File: config.mk
export PLATFORM = asap7
export DESIGN_NAME = sdram_write_flat
export DESIGN_NICKNAME = d
export VERILOG_FILES = /design/src/rtl/sdram_write_if.sv /design/src/rtl/sdram_write.sv /design/src/flat_wrapper.sv
export SDC_FILE = /design/constraint.sdc
export NUM_CORES = 1
export LEC_CHECK = 0
export BUFFER_PORTS_ARGS = -buffer_cell BUFx3_ASAP7_75t_R
export CAP_MARGIN = 20
export CORE_MARGIN = 1
export CORE_UTILIZATION = 60
export CORNER = TC
export CTS_CLUSTER_SIZE = 14
export DETAILED_ROUTE_END_ITERATION = 10
export GPL_TIMING_DRIVEN = 0
export HOLD_SLACK_MARGIN = 2.0
export PLACE_DENSITY = 0.86
export SYNTH_ARGS = -nofsm -noshare
export SYNTH_HDL_FRONTEND = slang
export SYNTH_SLANG_ARGS = --single-unit
File: constraint.sdc
# times in ps, capacitances in fF
create_clock -name sys_clk -period 880 [get_ports sys_clk]
set_clock_uncertainty 5 [all_clocks]
set_input_delay 44 -clock sys_clk [delete_from_list [all_inputs] [get_ports sys_clk]]
set_output_delay 44 -clock sys_clk [all_outputs]
set_load 2 [all_outputs]
File: src/rtl/sdram_write_if.sv
// Handshake, wFIFO and SDRAM-pin bundle between the write engine (slave) and the controller (master).
// The trigger, refresh and grant inputs are plain levels; the engine waits in its request state until wr_en.
interface sdram_write_if #(
  parameter int ADDR_BITS = 12,
  parameter int BA_BITS   = 2,
  parameter int DQ_BITS   = 16
);
  logic                 wr_trig;
  logic                 aref_req;
  logic                 wr_en;
  logic [ADDR_BITS-1:0] wr_addr;
  logic [7:0]           wfifo_data;
  logic                 wr_req;
  logic [3:0]           wr_cmd;
  logic [ADDR_BITS-1:0] addr_out;
  logic [BA_BITS-1:0]   ba_out;
  logic [DQ_BITS-1:0]   data_out;
  logic                 dq_oe;
  logic                 wfifo_rd_en;
  logic                 go_aref;
  logic                 wr_done_all;

  modport slave (
    input  wr_trig, aref_req, wr_en, wr_addr, wfifo_data,
    output wr_req, wr_cmd, addr_out, ba_out, data_out, dq_oe, wfifo_rd_en, go_aref, wr_done_all
  );

  modport master (
    output wr_trig, aref_req, wr_en, wr_addr, wfifo_data,
    input  wr_req, wr_cmd, addr_out, ba_out, data_out, dq_oe, wfifo_rd_en, go_aref, wr_done_all
  );
endinterface

File: src/rtl/sdram_write.sv
// SDR SDRAM burst-write engine: ACT, back-to-back 4-beat WRITEs from the wFIFO, PRE, over ROW_MAX+1 rows.
// First WRITE lands T_RCD+1 cycles after ACT; stalls in REQ until wr_en and yields to refresh at burst ends.
module sdram_write #(
  parameter int ADDR_BITS    = 12,
  parameter int BA_BITS      = 2,
  parameter int DQ_BITS      = 16,
  parameter int ROW_BITS     = 12,
  parameter int T_RCD        = 3,
  parameter int T_WR         = 2,
  parameter int T_RP         = 3,
  parameter int COL_ADDR_MAX = 7,
  parameter int ROW_MAX      = 1
) (
  input  logic         sys_clk,
  input  logic         sys_rst_n,
  sdram_write_if.slave bus
);

  localparam logic [3:0] CMD_NOP   = 4'b0111;
  localparam logic [3:0] CMD_ACT   = 4'b0011;
  localparam logic [3:0] CMD_WRITE = 4'b0100;
  localparam logic [3:0] CMD_PRE   = 4'b0010;

  localparam int COL_W = $clog2(COL_ADDR_MAX + 1);
  localparam int CC_W  = (COL_W > 2) ? COL_W - 2 : 1;
  localparam int ACT_W = $clog2(T_RCD + 2);
  localparam int BRK_W = $clog2(T_WR + T_RP + 2);

  localparam logic [ACT_W-1:0]     ACT_LAST = ACT_W'(T_RCD);
  localparam logic [BRK_W-1:0]     PRE_AT   = BRK_W'(T_WR);
  localparam logic [BRK_W-1:0]     PRE_LAST = BRK_W'(T_WR + T_RP);
  localparam logic [CC_W+1:0]      COL_LAST = (CC_W + 2)'(COL_ADDR_MAX);
  localparam logic [ROW_BITS-1:0]  ROW_LAST = ROW_BITS'(ROW_MAX);
  localparam logic [ADDR_BITS-1:0] ADDR_ALL = ADDR_BITS'(1 << 10);

  typedef enum logic [2:0] {
    S_IDLE  = 3'd0,
    S_REQ   = 3'd1,
    S_ACT   = 3'd2,
    S_WRITE = 3'd3,
    S_PRE   = 3'd4
  } state_t;

  state_t              state_q;
  logic [ACT_W-1:0]    act_cnt_q;
  logic [1:0]          burst_cnt_q;
  logic [BRK_W-1:0]    break_cnt_q;
  logic [CC_W-1:0]     col_cnt_q;
  logic [ROW_BITS-1:0] row_cnt_q;
  logic [ROW_BITS-1:0] addr_row_q;
  logic                aref_pend_q;
  logic                row_end_q;

  logic                 act_done;
  logic                 burst_end;
  logic                 col_last;
  logic                 leave_write;
  logic                 pre_done;
  logic                 job_done;
  logic                 aref_go;
  logic [ROW_BITS-1:0]  row_addr;
  logic [3:0]           cmd;
  logic [ADDR_BITS-1:0] addr;

  assign act_done    = (state_q == S_ACT) && (act_cnt_q == ACT_LAST);
  assign burst_end   = (state_q == S_WRITE) && (burst_cnt_q == 2'd3);
  assign col_last    = ({col_cnt_q, burst_cnt_q} == COL_LAST);
  assign leave_write = burst_end && (col_last || aref_pend_q);
  assign pre_done    = (state_q == S_PRE) && (break_cnt_q == PRE_LAST);
  // Finishing the last row wins over a refresh that arrived during its PRE:
  // there is no column left to resume, so the bus is simply handed back.
  assign job_done    = pre_done && row_end_q && (row_cnt_q == ROW_LAST);
  assign aref_go     = pre_done && aref_pend_q && !job_done;
  assign row_addr    = addr_row_q + row_cnt_q;

  always_comb begin
    cmd  = CMD_NOP;
    addr = '0;
    if (state_q == S_ACT && act_cnt_q == '0) begin
      cmd  = CMD_ACT;
      addr = ADDR_BITS'(row_addr);
    end else if (state_q == S_WRITE && burst_cnt_q == 2'd0) begin
      cmd  = CMD_WRITE;
      addr = ADDR_BITS'({col_cnt_q, 2'b00});
    end else if (state_q == S_PRE && break_cnt_q == PRE_AT) begin
      cmd  = CMD_PRE;
      addr = ADDR_ALL;
    end
  end

  always_ff @(posedge sys_clk or negedge sys_rst_n) begin
    if (!sys_rst_n) begin
      state_q     <= S_IDLE;
      act_cnt_q   <= '0;
      burst_cnt_q <= '0;
      break_cnt_q <= '0;
      col_cnt_q   <= '0;
      row_cnt_q   <= '0;
      addr_row_q  <= '0;
      aref_pend_q <= 1'b0;
      row_end_q   <= 1'b0;
    end else begin
      if (state_q == S_IDLE || aref_go) begin
        aref_pend_q <= 1'b0;
      end else if (bus.aref_req) begin
        aref_pend_q <= 1'b1;
      end

      case (state_q)
        S_IDLE: begin
          if (bus.wr_trig) begin
            addr_row_q <= ROW_BITS'(bus.wr_addr);
            row_cnt_q  <= '0;
            col_cnt_q  <= '0;
            state_q    <= S_REQ;
          end
        end
        S_REQ: begin
          if (bus.wr_en) begin
            act_cnt_q <= '0;
            state_q   <= S_ACT;
          end
        end
        S_ACT: begin
          if (act_done) begin
            burst_cnt_q <= '0;
            state_q     <= S_WRITE;
          end else begin
            act_cnt_q <= act_cnt_q + ACT_W'(1);
          end
        end
        S_WRITE: begin
          burst_cnt_q <= burst_cnt_q + 2'd1;
          if (burst_end) begin
            col_cnt_q <= col_cnt_q + CC_W'(1);
            if (leave_write) begin
              row_end_q   <= col_last;
              break_cnt_q <= '0;
              state_q     <= S_PRE;
            end
          end
        end
        S_PRE: begin
          if (pre_done) begin
            if (job_done) begin
              state_q <= S_IDLE;
            end else begin
              if (row_end_q) begin
                row_cnt_q <= row_cnt_q + ROW_BITS'(1);
                col_cnt_q <= '0;
              end
              act_cnt_q <= '0;
              state_q   <= aref_go ? S_REQ : S_ACT;
            end
          end else begin
            break_cnt_q <= break_cnt_q + BRK_W'(1);
          end
        end
        default: state_q <= S_IDLE;
      endcase
    end
  end

  assign bus.wr_req      = (state_q == S_REQ);
  assign bus.wr_cmd      = cmd;
  assign bus.addr_out    = addr;
  assign bus.ba_out      = '0;
  assign bus.data_out    = {{(DQ_BITS - 8){1'b0}}, bus.wfifo_data};
  assign bus.dq_oe       = (state_q == S_WRITE);
  // Pops run one cycle ahead of the beats, so the final beat of a segment pops nothing.
  assign bus.wfifo_rd_en = act_done || ((state_q == S_WRITE) && !leave_write);
  assign bus.go_aref     = aref_go;
  assign bus.wr_done_all = job_done;

endmodule

File: src/flat_wrapper.sv
// flat-port wrapper written by rule: the top's interface ports become plain ports
module sdram_write_flat 
#(
  parameter int ADDR_BITS    = 12,
  parameter int BA_BITS      = 2,
  parameter int DQ_BITS      = 16,
  parameter int ROW_BITS     = 12,
  parameter int T_RCD        = 3,
  parameter int T_WR         = 2,
  parameter int T_RP         = 3,
  parameter int COL_ADDR_MAX = 7,
  parameter int ROW_MAX      = 1
)
  (sys_clk, sys_rst_n, bus_wr_trig, bus_aref_req, bus_wr_en, bus_wr_addr, bus_wfifo_data, bus_wr_req, bus_wr_cmd, bus_addr_out, bus_ba_out, bus_data_out, bus_dq_oe, bus_wfifo_rd_en, bus_go_aref, bus_wr_done_all);
  sdram_write_if #(.ADDR_BITS(ADDR_BITS), .BA_BITS(BA_BITS), .DQ_BITS(DQ_BITS)) bus_i ();
  input  logic sys_clk;
  input  logic sys_rst_n;
  input wire logic [$bits(bus_i.wr_trig)-1:0] bus_wr_trig;
  input wire logic [$bits(bus_i.aref_req)-1:0] bus_aref_req;
  input wire logic [$bits(bus_i.wr_en)-1:0] bus_wr_en;
  input wire logic [$bits(bus_i.wr_addr)-1:0] bus_wr_addr;
  input wire logic [$bits(bus_i.wfifo_data)-1:0] bus_wfifo_data;
  output wire logic [$bits(bus_i.wr_req)-1:0] bus_wr_req;
  output wire logic [$bits(bus_i.wr_cmd)-1:0] bus_wr_cmd;
  output wire logic [$bits(bus_i.addr_out)-1:0] bus_addr_out;
  output wire logic [$bits(bus_i.ba_out)-1:0] bus_ba_out;
  output wire logic [$bits(bus_i.data_out)-1:0] bus_data_out;
  output wire logic [$bits(bus_i.dq_oe)-1:0] bus_dq_oe;
  output wire logic [$bits(bus_i.wfifo_rd_en)-1:0] bus_wfifo_rd_en;
  output wire logic [$bits(bus_i.go_aref)-1:0] bus_go_aref;
  output wire logic [$bits(bus_i.wr_done_all)-1:0] bus_wr_done_all;
  assign bus_i.wr_trig = bus_wr_trig;
  assign bus_i.aref_req = bus_aref_req;
  assign bus_i.wr_en = bus_wr_en;
  assign bus_i.wr_addr = bus_wr_addr;
  assign bus_i.wfifo_data = bus_wfifo_data;
  assign bus_wr_req = bus_i.wr_req;
  assign bus_wr_cmd = bus_i.wr_cmd;
  assign bus_addr_out = bus_i.addr_out;
  assign bus_ba_out = bus_i.ba_out;
  assign bus_data_out = bus_i.data_out;
  assign bus_dq_oe = bus_i.dq_oe;
  assign bus_wfifo_rd_en = bus_i.wfifo_rd_en;
  assign bus_go_aref = bus_i.go_aref;
  assign bus_wr_done_all = bus_i.wr_done_all;
  sdram_write #(.ADDR_BITS(ADDR_BITS), .BA_BITS(BA_BITS), .DQ_BITS(DQ_BITS), .ROW_BITS(ROW_BITS), .T_RCD(T_RCD), .T_WR(T_WR), .T_RP(T_RP), .COL_ADDR_MAX(COL_ADDR_MAX), .ROW_MAX(ROW_MAX)) u_core (.sys_clk(sys_clk), .sys_rst_n(sys_rst_n), .bus(bus_i));
endmodule
; ---- After elaboration in Yosys (flattened, before gate mapping)
; Index checks and enable logic that the tools add are counted.
[word_totals]
in_bits = 25
wordCells = 108
out_inout_bits = 39
ff_bits = 38
[classes]
n_eq_ne = 20
add_sub_neg = 6
n_mux = 39
reduce_logical = 34
[ops]
columns = op, n
row1 = two-way mux 12 bit, 6
row2 = two-way mux 3 bit, 15
row3 = one-hot mux 12 bit (2 select lines), 1
row4 = one-hot mux 3 bit (5 select lines), 1
row5 = adder 12 x 1 -> 12 bit (second input constant), 1
row6 = adder 12 bit, 1
row7 = == test 12 x 1 -> 1 bit (second input constant), 1
row8 = == test 3 x 2 -> 1 bit (second input constant), 4
row9 = logical AND 1 bit, 12
row10 = AND reduction 6 bit, 2
row11 = two-way mux 11 bit, 1
row12 = inequality test 2 x 1 -> 1 bit (second input constant), 5
row13 = inequality test 2 bit (second input constant), 5
row14 = AND reduction 5 bit, 2
row15 = == test 3 bit (second input constant), 3
row16 = one-hot mux 3 bit (3 select lines), 1
row17 = two-way mux 4 bit, 2
row18 = nonzero test 2 bit, 4
row19 = two-way mux 1 bit, 7
row20 = adder 3 x 1 -> 3 bit (second input constant), 2
row21 = zero test 3 bit, 2
row22 = one-hot mux 3 bit (2 select lines), 1
row23 = nonzero test 3 bit, 2
row24 = two-way mux 2 bit, 2
row25 = other kinds (12), 16

; ---- Depth between registers and ports, before layout
; Gate-level depths: netlist of run 1.
[logic_depth]
word_depth = 10
ltp_mapped = 9
ltp_nobuf = 8

; ---- Least setup slack after synthesis of run 1
; Ideal clock, no wire load.
[synth_timing]
path_type = flip-flop to output port
start = register u_core.row_cnt_q[1]
end = output port bus_addr_out[10]
required_ps = 831.0
t_arrival_ps = 324.7
n_path_buf = 1
setup_slack_ps = 506.3
stages_incl_launch_ff = 10
cell_sequence = DFFASRHQNx1 -> BUFx2 -> INVx1 -> FAx1 -> OAI21x1 -> AO221x1 -> AO221x1 -> AO21x1 -> AO21x1 -> AO33x2
[synth_between]
elab_chain_len = 2
[synth_rtl]
columns = element, line_no
row1 = start: declaration, sdram_write.sv:49  ; logic [ROW_BITS-1:0] row_cnt_q;
row2 = start signal: assignment, sdram_write.sv:149  ; row_cnt_q <= row_cnt_q + ROW_BITS'(1);
row3 = adder 12 bit, sdram_write.sv:74  ; assign row_addr = addr_row_q + row_cnt_q;
row4 = two-way mux 12 bit, sdram_write.sv:79  ; if (state_q == S_ACT && act_cnt_q == '0) begin
row5 = end: declaration, flat_wrapper.sv:25  ; output wire logic [$bits(bus_i.addr_out)-1:0] bus_addr_out;
; Every way passes these cells.

; ---- Final worst setup path of run 1
; Ends and elaborated chain as after synthesis.

==> flow_metrics.env, run 1 <==
export IMPL_power_density_nw_per_um2=5500
export IMPL_finalHoldViolations=0
export IMPL_synth_top_area_frac=0.327
export IMPL_worst_path_max_fanout=8
export IMPL_syn_area_um2=44.0
export IMPL_via_count=3310
export IMPL_wire_per_inst_um=1.61
export IMPL_startpoint="u_core.row_cnt_q[1]"
export IMPL_core_area_um2=71.4
export IMPL_area_delta_synth_final_pct=21.0
export IMPL_critPathSlowestCell="DFFASRHQNx1"
export IMPL_maxSlewViolCount=0
export IMPL_cts_setup_buffers=0
export IMPL_critPathKind="flip-flop to output port"
export IMPL_grt_pass1_vias=3115
export IMPL_drc_errors=0
export IMPL_rr_worst_depth=9
export IMPL_die_width_um=10.6
export IMPL_peakVddDrop_mv=1.17
export IMPL_drive_gt1_frac=0.434
export IMPL_yosysWarningCount=1
export IMPL_grt_setup_unrepaired="no"
export IMPL_ys_types=39
export IMPL_synth_seq_cells=38
export IMPL_synth_ff_type="DFFASRHQNx1"
export IMPL_io_pins=64
export IMPL_crit_end="bus_addr_out[10]"
export IMPL_place_hpwl_um=639
export IMPL_grt_max_degree=39
export IMPL_initial_core_util=0.616
export IMPL_dieArea_um2=112
export IMPL_avgSynthCellArea_um2=0.127
export IMPL_synth_top_cells_by_area="DFFASRHQNx1 (33%), BUFx2 (7.3%), AO21x1 (6.6%)"
export IMPL_min_path_type="primary input to asynchronous set/reset pin"
export IMPL_startpoint_type="flip-flop"
export IMPL_worstMarginPinSlew_ps=116
export IMPL_cts_root_buf="BUFx2"
export IMPL_ys_async_sr_fraction=1.00
export IMPL_status="complete, no violations"
export IMPL_ant_nets=0
export IMPL_numPortBuffers=44
export IMPL_cts_buffer_depth=2
export IMPL_final_cell_mix="BUFx2 (65), BUFx3 (47), DFFASRHQNx1 (38), TIEHIx1 (38), AO21x1 (33)"
export IMPL_yosysSeqAreaShare=0.327
export IMPL_fin_crit_ps=477
export IMPL_final_core_util=0.746
export IMPL_r2r_start="u_core.state_q[0]"
export IMPL_track_usage=0.0948
export IMPL_dr_wl_m3_um=419
export IMPL_htreeDepth=2
export IMPL_crit_chain="BUFx2 -> INVx1 -> FAx1 -> OAI21x1 -> AO221x1 -> AO221x1 -> AO21x1 -> AO21x1 -> AO33x2 -> BUFx3"
export IMPL_die_height_um=10.6
export IMPL_drtPass1Iterations=4
export IMPL_cp_data_arrival_time_ps=428
export IMPL_r2r_end="u_core.row_cnt_q[11]"
export IMPL_p_leak_nw=44.2
export IMPL_cts_inserted_buffers=5
export IMPL_fp_row_count=31
export IMPL_grt_remaining_overflow=0
export IMPL_fin_crit_sh=0.542
export IMPL_r2r_setup_slack_ps=527
export IMPL_clkTransAtPathRegs_ps=33
export IMPL_cp_required_ps=831
export IMPL_insertion_delay_ps=53
export IMPL_antennaDiodeCount=0
export IMPL_routed_wl_um=840
export IMPL_num_fill_cells=361
export IMPL_drt_m2_wl_um=295
export IMPL_final_common_cell="BUFx2"
export IMPL_slowest_delay_ps=59
export IMPL_route_m4_wl_um=82
export IMPL_tns_ps=0
export IMPL_fmax_ghz=2.10
export IMPL_place_congestion=0.557
export IMPL_drtIter0Drc=54
export IMPL_clock_sinks=38
export IMPL_fin_nets=485
export IMPL_slew_headroom=0.638
export IMPL_max_cap_violations=0
export IMPL_syn_instance_count=347
export IMPL_finalSetupViolations=0
export IMPL_via_per_inst=6.35
export IMPL_cts_tree="done"
export IMPL_grt_pass1_wl_um=1370
export IMPL_synth_top_cell_by_area="DFFASRHQNx1"
export IMPL_end_kind="output port"
export IMPL_hold_slack_ps=12.6
[power by group]
part / total (W) / internal [W] / switching, W
Combinational: 0.000186 / 0.0000945 / 0.0000911
Sequential: 0.0000832 / 0.0000664 / 0.0000168
Clock: 0.0000240 / 0.00000802 / 0.0000160
Total: 0.000293 / 0.000169 / 0.000124
[what timing repair did]
item	4_1_cts	5_1_grt
resized for setup	0	0
hold buffers	14	0
hold endpoints to repair	51	0
[cell usage after synthesis, types with 2 or more instances]
| cell | instances |
|---|---|
| OAI21x1 | 11 |
| BUFx2 | 44 |
| BUFx3 | 3 |
| BUFx6f | 3 |
| OR3x1 | 9 |
| AND4x1 | 4 |
| OR5x1 | 2 |
| DFFASRHQNx1 | 38 |
| AND3x1 | 18 |
| NOR3x1 | 3 |
| NOR2x1 | 24 |
| AOI22x1 | 2 |
| OR2x2 | 10 |
| NAND2x1 | 12 |
| OA211x2 | 2 |
| AO221x1 | 2 |
| MAJx2 | 6 |
| OA21x2 | 21 |
| XNOR2x2 | 9 |
| OR4x1 | 7 |
| AND5x1 | 2 |
| AOI21x1 | 10 |
| AO21x1 | 33 |
| INVx1 | 27 |
| XOR2x2 | 10 |
| OAI22x1 | 3 |
| OA22x2 | 2 |
| AND2x2 | 19 |
[layout make-up]
type	instances	area, µm²	area share
tie cells	49	2.14	0.0402
flip-flops and latches	38	14.4	0.270
well taps	62	1.81	0.0339
repair buffers	58	4.87	0.0914
multi-input cells	230	24.4	0.459
inverters	27	1.18	0.0222
plain buffers	50	3.91	0.0734
clock buffers	7	0.510	0.00958
[worst max-delay path, delay by kind of cell, from the launching register on]
family / cells / cell delay (ps)
compound gates: 6 / 198
fa+ha+maj: 1 / 41
buf+inv: 3 / 75
flops: 1 / 59
[cell families after synthesis]
logic type | Yosys count | share of synthesized area
adder cells (fa/ha/maj) | 7 | 0.0225
AND/OR/NAND/NOR | 113 | 0.240
XOR/XNOR | 19 | 0.0692
flip-flops | 38 | 0.327
buffers and inverters | 77 | 0.116
AO/OA/AOI/OAI | 91 | 0.223
other | 2 | 0.00199
[per-stage QoR]
step                      worst slack (ps)  instances  total power [W]  instance area [µm²]
after global placement                 467        500         0.000267                 51.7
final                                  403        521         0.000293                 53.3
after floorplan                        506        394         0.000239                 46.1
after CTS                              401        521         0.000294                 53.3
after detailed placement               467        500         0.000269                 51.7
after global routing                   383        521         0.000305                 53.3
[per-layer routing]
layer	part of all wire	global-route usage	vias to the layer above
M5	0.051	0.0334	0
M6	0	0	0
M1	-	-	1316
M4	0.098	0.0252	51
M2	0.35	0.213	1746
M7	0	0	-
M3	0.50	0.190	197
[flip-flops by register name, summed over array words and instances (netlist names)]
| register | count |
|---|---|
| u_core.addr_row_q | 12 |
| u_core.row_cnt_q | 12 |
| u_core.act_cnt_q | 3 |
| u_core.break_cnt_q | 3 |
| u_core.state_q | 3 |
| u_core.burst_cnt_q | 2 |
| u_core.aref_pend_q | 1 |
| u_core.col_cnt_q | 1 |
| u_core.row_end_q | 1 |
[worst min path at each step]
stage / endpoint / slack, ps / cells past startpoint
2_1_floorplan: u_core.act_cnt_q[0] / 18 / 0
3_3_place_gp: u_core.burst_cnt_q[1] / 59 / 1
3_5_place_dp: u_core.addr_row_q[10] / 60 / 1
4_1_cts: u_core.addr_row_q[10] / 11 / 2
5_1_grt: u_core.addr_row_q[10] / 11 / 2
6_report: u_core.addr_row_q[10] / 13 / 2
No activity file was read; power rests on OpenSTA's default activity.
==> run 2, diff against run 1 <==
--- a/config.mk
+++ b/config.mk
@@ -8,13 +8,13 @@
 export BUFFER_PORTS_ARGS = -buffer_cell BUFx3_ASAP7_75t_R
 export CAP_MARGIN = 20
 export CORE_MARGIN = 1
-export CORE_UTILIZATION = 60
+export CORE_UTILIZATION = 57
 export CORNER = TC
 export CTS_CLUSTER_SIZE = 14
 export DETAILED_ROUTE_END_ITERATION = 10
 export GPL_TIMING_DRIVEN = 0
 export HOLD_SLACK_MARGIN = 2.0
-export PLACE_DENSITY = 0.86
+export PLACE_DENSITY = 0.83
 export SYNTH_ARGS = -nofsm -noshare
 export SYNTH_HDL_FRONTEND = slang
 export SYNTH_SLANG_ARGS = --single-unit
==> constraint.sdc (replaced) <==
# times in ps, capacitances in fF
create_clock -name sys_clk -period 440 [get_ports sys_clk]
set_clock_uncertainty 5 [all_clocks]
set_input_delay 22 -clock sys_clk [delete_from_list [all_inputs] [get_ports sys_clk]]
set_output_delay 22 -clock sys_clk [all_outputs]
set_load 2 [all_outputs]
==> run 2 against run 1 <==
Die area rose by 4.2%. First-iteration DRC count is 17% lower. Utilization decreased by 0.89 points. Flip-flop and latch count unchanged. Sequential power increased by 100%. Global-route usage about the same. Final area is 4.6% higher. Via count rose by 5.9%. Clock power grew to 2.7 times the previous value. Combinational power up 110%. Wire length up 4.2%. Power rose by 110%.
==> flow_metrics.env, run 2 (synthesized netlist as in run 1, its figures left out) <==
export IMPL_path_delay_family="compound AO/OA/AOI/OAI gates"
export IMPL_crit_chain="NOR2x1 -> FAx1 -> OAI21x1 -> AO221x1 -> AO221x1 -> AO21x1 -> AO21x1 -> AO33x2 -> BUFx3"
export IMPL_die_width_um=10.8
export IMPL_fin_crit_ps=426
export IMPL_grt_pass1_vias=3227
export IMPL_worstMarginPinSlew_ps=171
export IMPL_fmax_ghz=2.34
export IMPL_routed_wl_um=875
export IMPL_grt_remaining_overflow=0
export IMPL_p_leak_nw=47.5
export IMPL_max_cap_violations=0
export IMPL_finalSetupViolations=0
export IMPL_antennaDiodeCount=0
export IMPL_area_delta_synth_final_pct=26.5
export IMPL_io_pins=64
export IMPL_slew_headroom=0.466
export IMPL_startpoint="u_core.addr_row_q[0]"
export IMPL_hp_start="bus_wr_en"
export IMPL_end_kind="output port"
export IMPL_drt_m2_wl_um=291
export IMPL_multi_input_area_um2=24.4
export IMPL_fp_row_count=32
export IMPL_drtIter0Drc=45
export IMPL_cts_tree="done"
export IMPL_p_clk_frac=0.104
export IMPL_p_sw_frac=0.411
export IMPL_peakVddDrop_mv=2.63
export IMPL_setup_ws_ps=13.5
export IMPL_grt_max_degree=39
export IMPL_cp_data_arrival_time_ps=399
export IMPL_initial_core_util=0.582
export IMPL_critPathKind="flip-flop to output port"
export IMPL_core_area_um2=75.6
export IMPL_power_combinational_fraction=0.629
export IMPL_startpoint_type="flip-flop"
export IMPL_final_cell_mix="BUFx2 (77), BUFx3 (58), DFFASRHQNx1 (38), TIEHIx1 (38), AO21x1 (33)"
export IMPL_final_core_util=0.737
export IMPL_r2r_start="u_core.state_q[0]"
export IMPL_drive_gt1_frac=0.466
export IMPL_slowest_delay_ps=79
export IMPL_ant_nets=0
export IMPL_cp_buffers_inverters=1
export IMPL_dieArea_um2=116
export IMPL_dr_wl_m3_um=450
export IMPL_tns_ps=0
export IMPL_worst_path_max_fanout=4
export IMPL_numPortBuffers=44
export IMPL_cts_buffer_depth=2
export IMPL_fin_nets=510
export IMPL_min_path_type="primary input to flip-flop"
export IMPL_dp_slack_ps=46.9
export IMPL_p_int_w=0.000368
export IMPL_place_hpwl_um=640
export IMPL_r2r_end="u_core.row_cnt_q[11]"
export IMPL_status="complete, no violations"
export IMPL_htreeDepth=2
export IMPL_finalHoldViolations=0
export IMPL_insertion_delay_ps=55
export IMPL_track_usage=0.0946
export IMPL_cp_depth=9
export IMPL_place_congestion=0.540
export IMPL_pwr_share_seq=0.267
export IMPL_crit_end="bus_addr_out[10]"
export IMPL_num_fill_cells=419
export IMPL_via_count=3505
export IMPL_drtPass1Iterations=4
export IMPL_wire_per_inst_um=1.59
export IMPL_cts_inserted_buffers=5
export IMPL_via_per_inst=6.38
export IMPL_maxSlewViolCount=0
export IMPL_grt_pass1_wl_um=1420
export IMPL_cts_root_buf="BUFx2"
export IMPL_hold_slack_ps=5.65
export IMPL_power_switching_w=0.000257
export IMPL_drc_errors=0
export IMPL_seq_area_um2=14.4
export IMPL_critPathSlowestCell="DFFASRHQNx1"
export IMPL_clkTransAtPathRegs_ps=37
export IMPL_die_height_um=10.8
export IMPL_route_m4_wl_um=96
export IMPL_final_common_cell="BUFx2"
export IMPL_clock_sinks=38
export IMPL_cp_required_ps=413
export IMPL_rr_worst_depth=9
export IMPL_r2r_setup_slack_ps=82
export IMPL_reg_top3="u_core.addr_row_q: 12 flops, u_core.row_cnt_q: 12 flops"
export IMPL_power_density_nw_per_um2=11200
export IMPL_fin_crit_sh=0.969
[run 2: tightest hold or removal path: stages]
cell and delay (ps):
BUFx3 14, INVx1 10, AOI221x1 18, AND2x2 23
[run 2: metal layers]
layer | global-route usage | part of all wire | up-vias
M1 | - | - | 1367
M2 | 0.208 | 0.33 | 1859
M3 | 0.197 | 0.51 | 231
M4 | 0.0264 | 0.11 | 48
M5 | 0.0289 | 0.042 | 0
M6 | 0 | 0 | 0
M7 | 0 | 0 | -
[run 2: worst min path at each step]
stage                            to  depth (start not counted)  slack, ps
6_report          u_core.state_q[1]                          4          6
5_1_grt        u_core.addr_row_q[4]                          4          6
4_1_cts           u_core.state_q[1]                          4          6
3_5_place_dp       u_core.col_cnt_q                          1         39
3_3_place_gp     u_core.aref_pend_q                          1         38
2_1_floorplan   u_core.act_cnt_q[0]                          0         -4
[run 2: final cells by class]
cell class,instances,share of cell area
clock buffer,8,0.0147
timing repair buffer,83,0.123
tie,49,0.0385
tap,64,0.0335
buffer,50,0.0715
multi-input combinational,230,0.439
inverter,27,0.0215
sequential,38,0.259
[run 2: through the flow]
| step | cells | total power, W | cell area, µm² |
|---|---|---|---|
| detailed placement | 502 | 0.000538 | 51.8 |
| global placement | 502 | 0.000534 | 51.8 |
| global route | 549 | 0.000649 | 55.7 |
| CTS | 540 | 0.000608 | 54.9 |
| finish | 549 | 0.000625 | 55.7 |
| floorplan | 394 | 0.000477 | 46.1 |
[run 2: repair_timing]
action                                  in CTS  in global routing
pin swaps                                    2                  5
setup buffers                                2                  9
endpoints found under the hold margin       51                  0
hold buffers                                28                  0
gates resized for setup                      2                  2
endpoints found under the setup margin       2                  1
cloned                                       0                  0
[run 2: power by group through the flow]
stage	combinational, W	clock [W]	sequential [W]
CTS	0.000376	0.0000649	0.000167
global placement	0.000365	0	0.000169
detailed placement	0.000368	0	0.000170
floorplan	0.000312	0	0.000165
global route	0.000411	0.0000682	0.000170
finish	0.000393	0.0000649	0.000167
==> run 3, diff against run 2 <==
--- a/constraint.sdc
+++ b/constraint.sdc
@@ -3,4 +3,4 @@
 set_clock_uncertainty 5 [all_clocks]
 set_input_delay 22 -clock sys_clk [delete_from_list [all_inputs] [get_ports sys_clk]]
 set_output_delay 22 -clock sys_clk [all_outputs]
-set_load 2 [all_outputs]
+set_load 5 [all_outputs]
==> run 3 against run 2 <==
Clock power about the same. Non-clock buffer count unchanged. Wire length decreased by 0.11%. Critical path type unchanged. Combinational power increased by 6.1%.
==> flow_metrics.env, run 3 (synthesized netlist as in run 1, its figures left out) <==
export IMPL_status="complete, no violations"
export IMPL_slew_headroom=0.468
export IMPL_dp_slack_ps=42.8
export IMPL_cts_tree="done"
export IMPL_critPathKind="flip-flop to output port"
export IMPL_reg_top3="u_core.addr_row_q: 12 flops, u_core.row_cnt_q: 12 flops"
export IMPL_end_kind="output port"
export IMPL_pwr_share_seq=0.257
export IMPL_slowest_delay_ps=80
export IMPL_initial_core_util=0.582
export IMPL_finalHoldViolations=0
export IMPL_routed_wl_um=874
export IMPL_drtIter0Drc=52
export IMPL_grt_remaining_overflow=0
export IMPL_cp_buffers_inverters=1
export IMPL_numPortBuffers=44
export IMPL_ant_nets=0
export IMPL_final_cell_mix="BUFx2 (77), BUFx3 (57), DFFASRHQNx1 (38), TIEHIx1 (38), AO21x1 (33)"
export IMPL_startpoint_type="flip-flop"
export IMPL_track_usage=0.0946
export IMPL_cts_root_buf="BUFx2"
export IMPL_drc_errors=0
export IMPL_io_pins=64
export IMPL_p_sw_frac=0.430
export IMPL_cts_inserted_buffers=5
export IMPL_fmax_ghz=2.33
export IMPL_setup_ws_ps=10.6
export IMPL_finalSetupViolations=0
export IMPL_peakVddDrop_mv=2.76
export IMPL_cts_buffer_depth=2
export IMPL_core_area_um2=75.6
export IMPL_clock_sinks=38
export IMPL_grt_max_degree=39
export IMPL_p_clk_frac=0.100
export IMPL_fp_row_count=32
export IMPL_antennaDiodeCount=0
export IMPL_fin_crit_sh=0.976
export IMPL_grt_pass1_vias=3227
export IMPL_hold_slack_ps=5.84
export IMPL_p_leak_nw=47.7
export IMPL_die_width_um=10.8
export IMPL_grt_setup_unrepaired="yes"
export IMPL_power_density_nw_per_um2=11600
export IMPL_area_delta_synth_final_pct=26.7
export IMPL_drive_gt1_frac=0.466
export IMPL_place_hpwl_um=640
export IMPL_cp_data_arrival_time_ps=402
export IMPL_drtPass1Iterations=4
export IMPL_power_combinational_fraction=0.643
export IMPL_via_count=3493
export IMPL_path_delay_family="compound AO/OA/AOI/OAI gates"
export IMPL_worst_path_max_fanout=4
export IMPL_worstMarginPinSlew_ps=170
export IMPL_place_congestion=0.540
export IMPL_min_path_type="primary input to flip-flop"
export IMPL_max_cap_violations=0
export IMPL_crit_chain="NOR2x1 -> FAx1 -> OAI21x1 -> AO221x1 -> AO221x1 -> AO21x1 -> AO21x1 -> AO33x2 -> BUFx6f"
export IMPL_grt_pass1_wl_um=1420
export IMPL_p_int_w=0.000370
export IMPL_fin_crit_ps=429
export IMPL_final_common_cell="BUFx2"
export IMPL_wire_per_inst_um=1.59
export IMPL_power_switching_w=0.000279
export IMPL_htreeDepth=2
export IMPL_critPathSlowestCell="DFFASRHQNx1"
export IMPL_cp_required_ps=413
export IMPL_die_height_um=10.8
export IMPL_dieArea_um2=116
export IMPL_fin_nets=510
export IMPL_insertion_delay_ps=55
export IMPL_maxSlewViolCount=0
export IMPL_via_per_inst=6.36
export IMPL_clkTransAtPathRegs_ps=37
[run 3: changes by cell type in the layout (fill, tap and decap cells not counted)]
cell and delta:
BUFx3 -1, BUFx6f +1
[run 3: layer usage]
metal	track usage	vias up	wire, µm
M1	-	1367	-
M2	0.208	1844	287
M3	0.197	234	448
M4	0.0264	48	101
M5	0.0289	0	37
M6	0	0	0
M7	0	-	0
[run 3: per-stage QoR]
stage,instances,area [µm²],TNS [ps],utilization,power (W)
2_1_floorplan,394,46.1,0,-,0.000500
3_3_place_gp,502,51.8,0,0.685,0.000557
3_5_place_dp,502,51.8,0,0.685,0.000561
4_1_cts,540,54.9,0,0.726,0.000631
5_1_grt,549,55.8,-8.59,0.738,0.000673
6_report,549,55.8,0,0.738,0.000649
[run 3: final timing paths]
kind | start | end | slack, ps | depth (start not counted)
min in group asynchronous | sys_rst_n | u_core.col_cnt_q | 19 | 3
hold reg to reg | u_core.burst_cnt_q[1] | u_core.burst_cnt_q[1] | 58 | 1
max in group asynchronous | sys_rst_n | u_core.addr_row_q[7] | 372 | 3
hold / removal | bus_wr_en | u_core.state_q[1] | 6 | 4
setup reg to reg | u_core.state_q[0] | u_core.row_cnt_q[11] | 82 | 9
setup / recovery | u_core.addr_row_q[0] | bus_addr_out[10] | 11 | 9
[run 3: power by group through the flow]
stage | Sequential [W] | Clock, W | Combinational, W
global route | 0.000170 | 0.0000682 | 0.000435
global placement | 0.000169 | 0 | 0.000388
finish | 0.000167 | 0.0000648 | 0.000417
detailed placement | 0.000170 | 0 | 0.000391
floorplan | 0.000165 | 0 | 0.000335
CTS | 0.000167 | 0.0000649 | 0.000399
[run 3: cell type report]
| cell class | instances | area (µm²) |
|---|---|---|
| flip-flops and latches | 38 | 14.4 |
| tie cells | 49 | 2.14 |
| well taps | 64 | 1.87 |
| clock buffers | 8 | 0.816 |
| repair buffers | 83 | 6.91 |
| plain buffers | 50 | 3.98 |
| fillers | 418 | 19.8 |
| inverters | 27 | 1.20 |
| multi-input cells | 230 | 24.4 |
[run 3: worst register-to-register path, stage by stage (launching register included)]
cell and delay [ps]:
DFFASRHQNx1 67, BUFx6f 26, NAND2x2 11, OR5x1 67, OR3x1 39, BUFx6f 24, AO21x2 36, BUFx6f 25
OR3x1 34, AND2x4 21
[run 3: repair_timing]
action                                 4_1_cts  5_1_grt
gates resized for setup                      2        4
pin swaps                                    2        5
endpoints found under the hold margin       51        0
hold buffers                                28        0
setup buffers                                2        9
setup endpoints to repair                    2        1
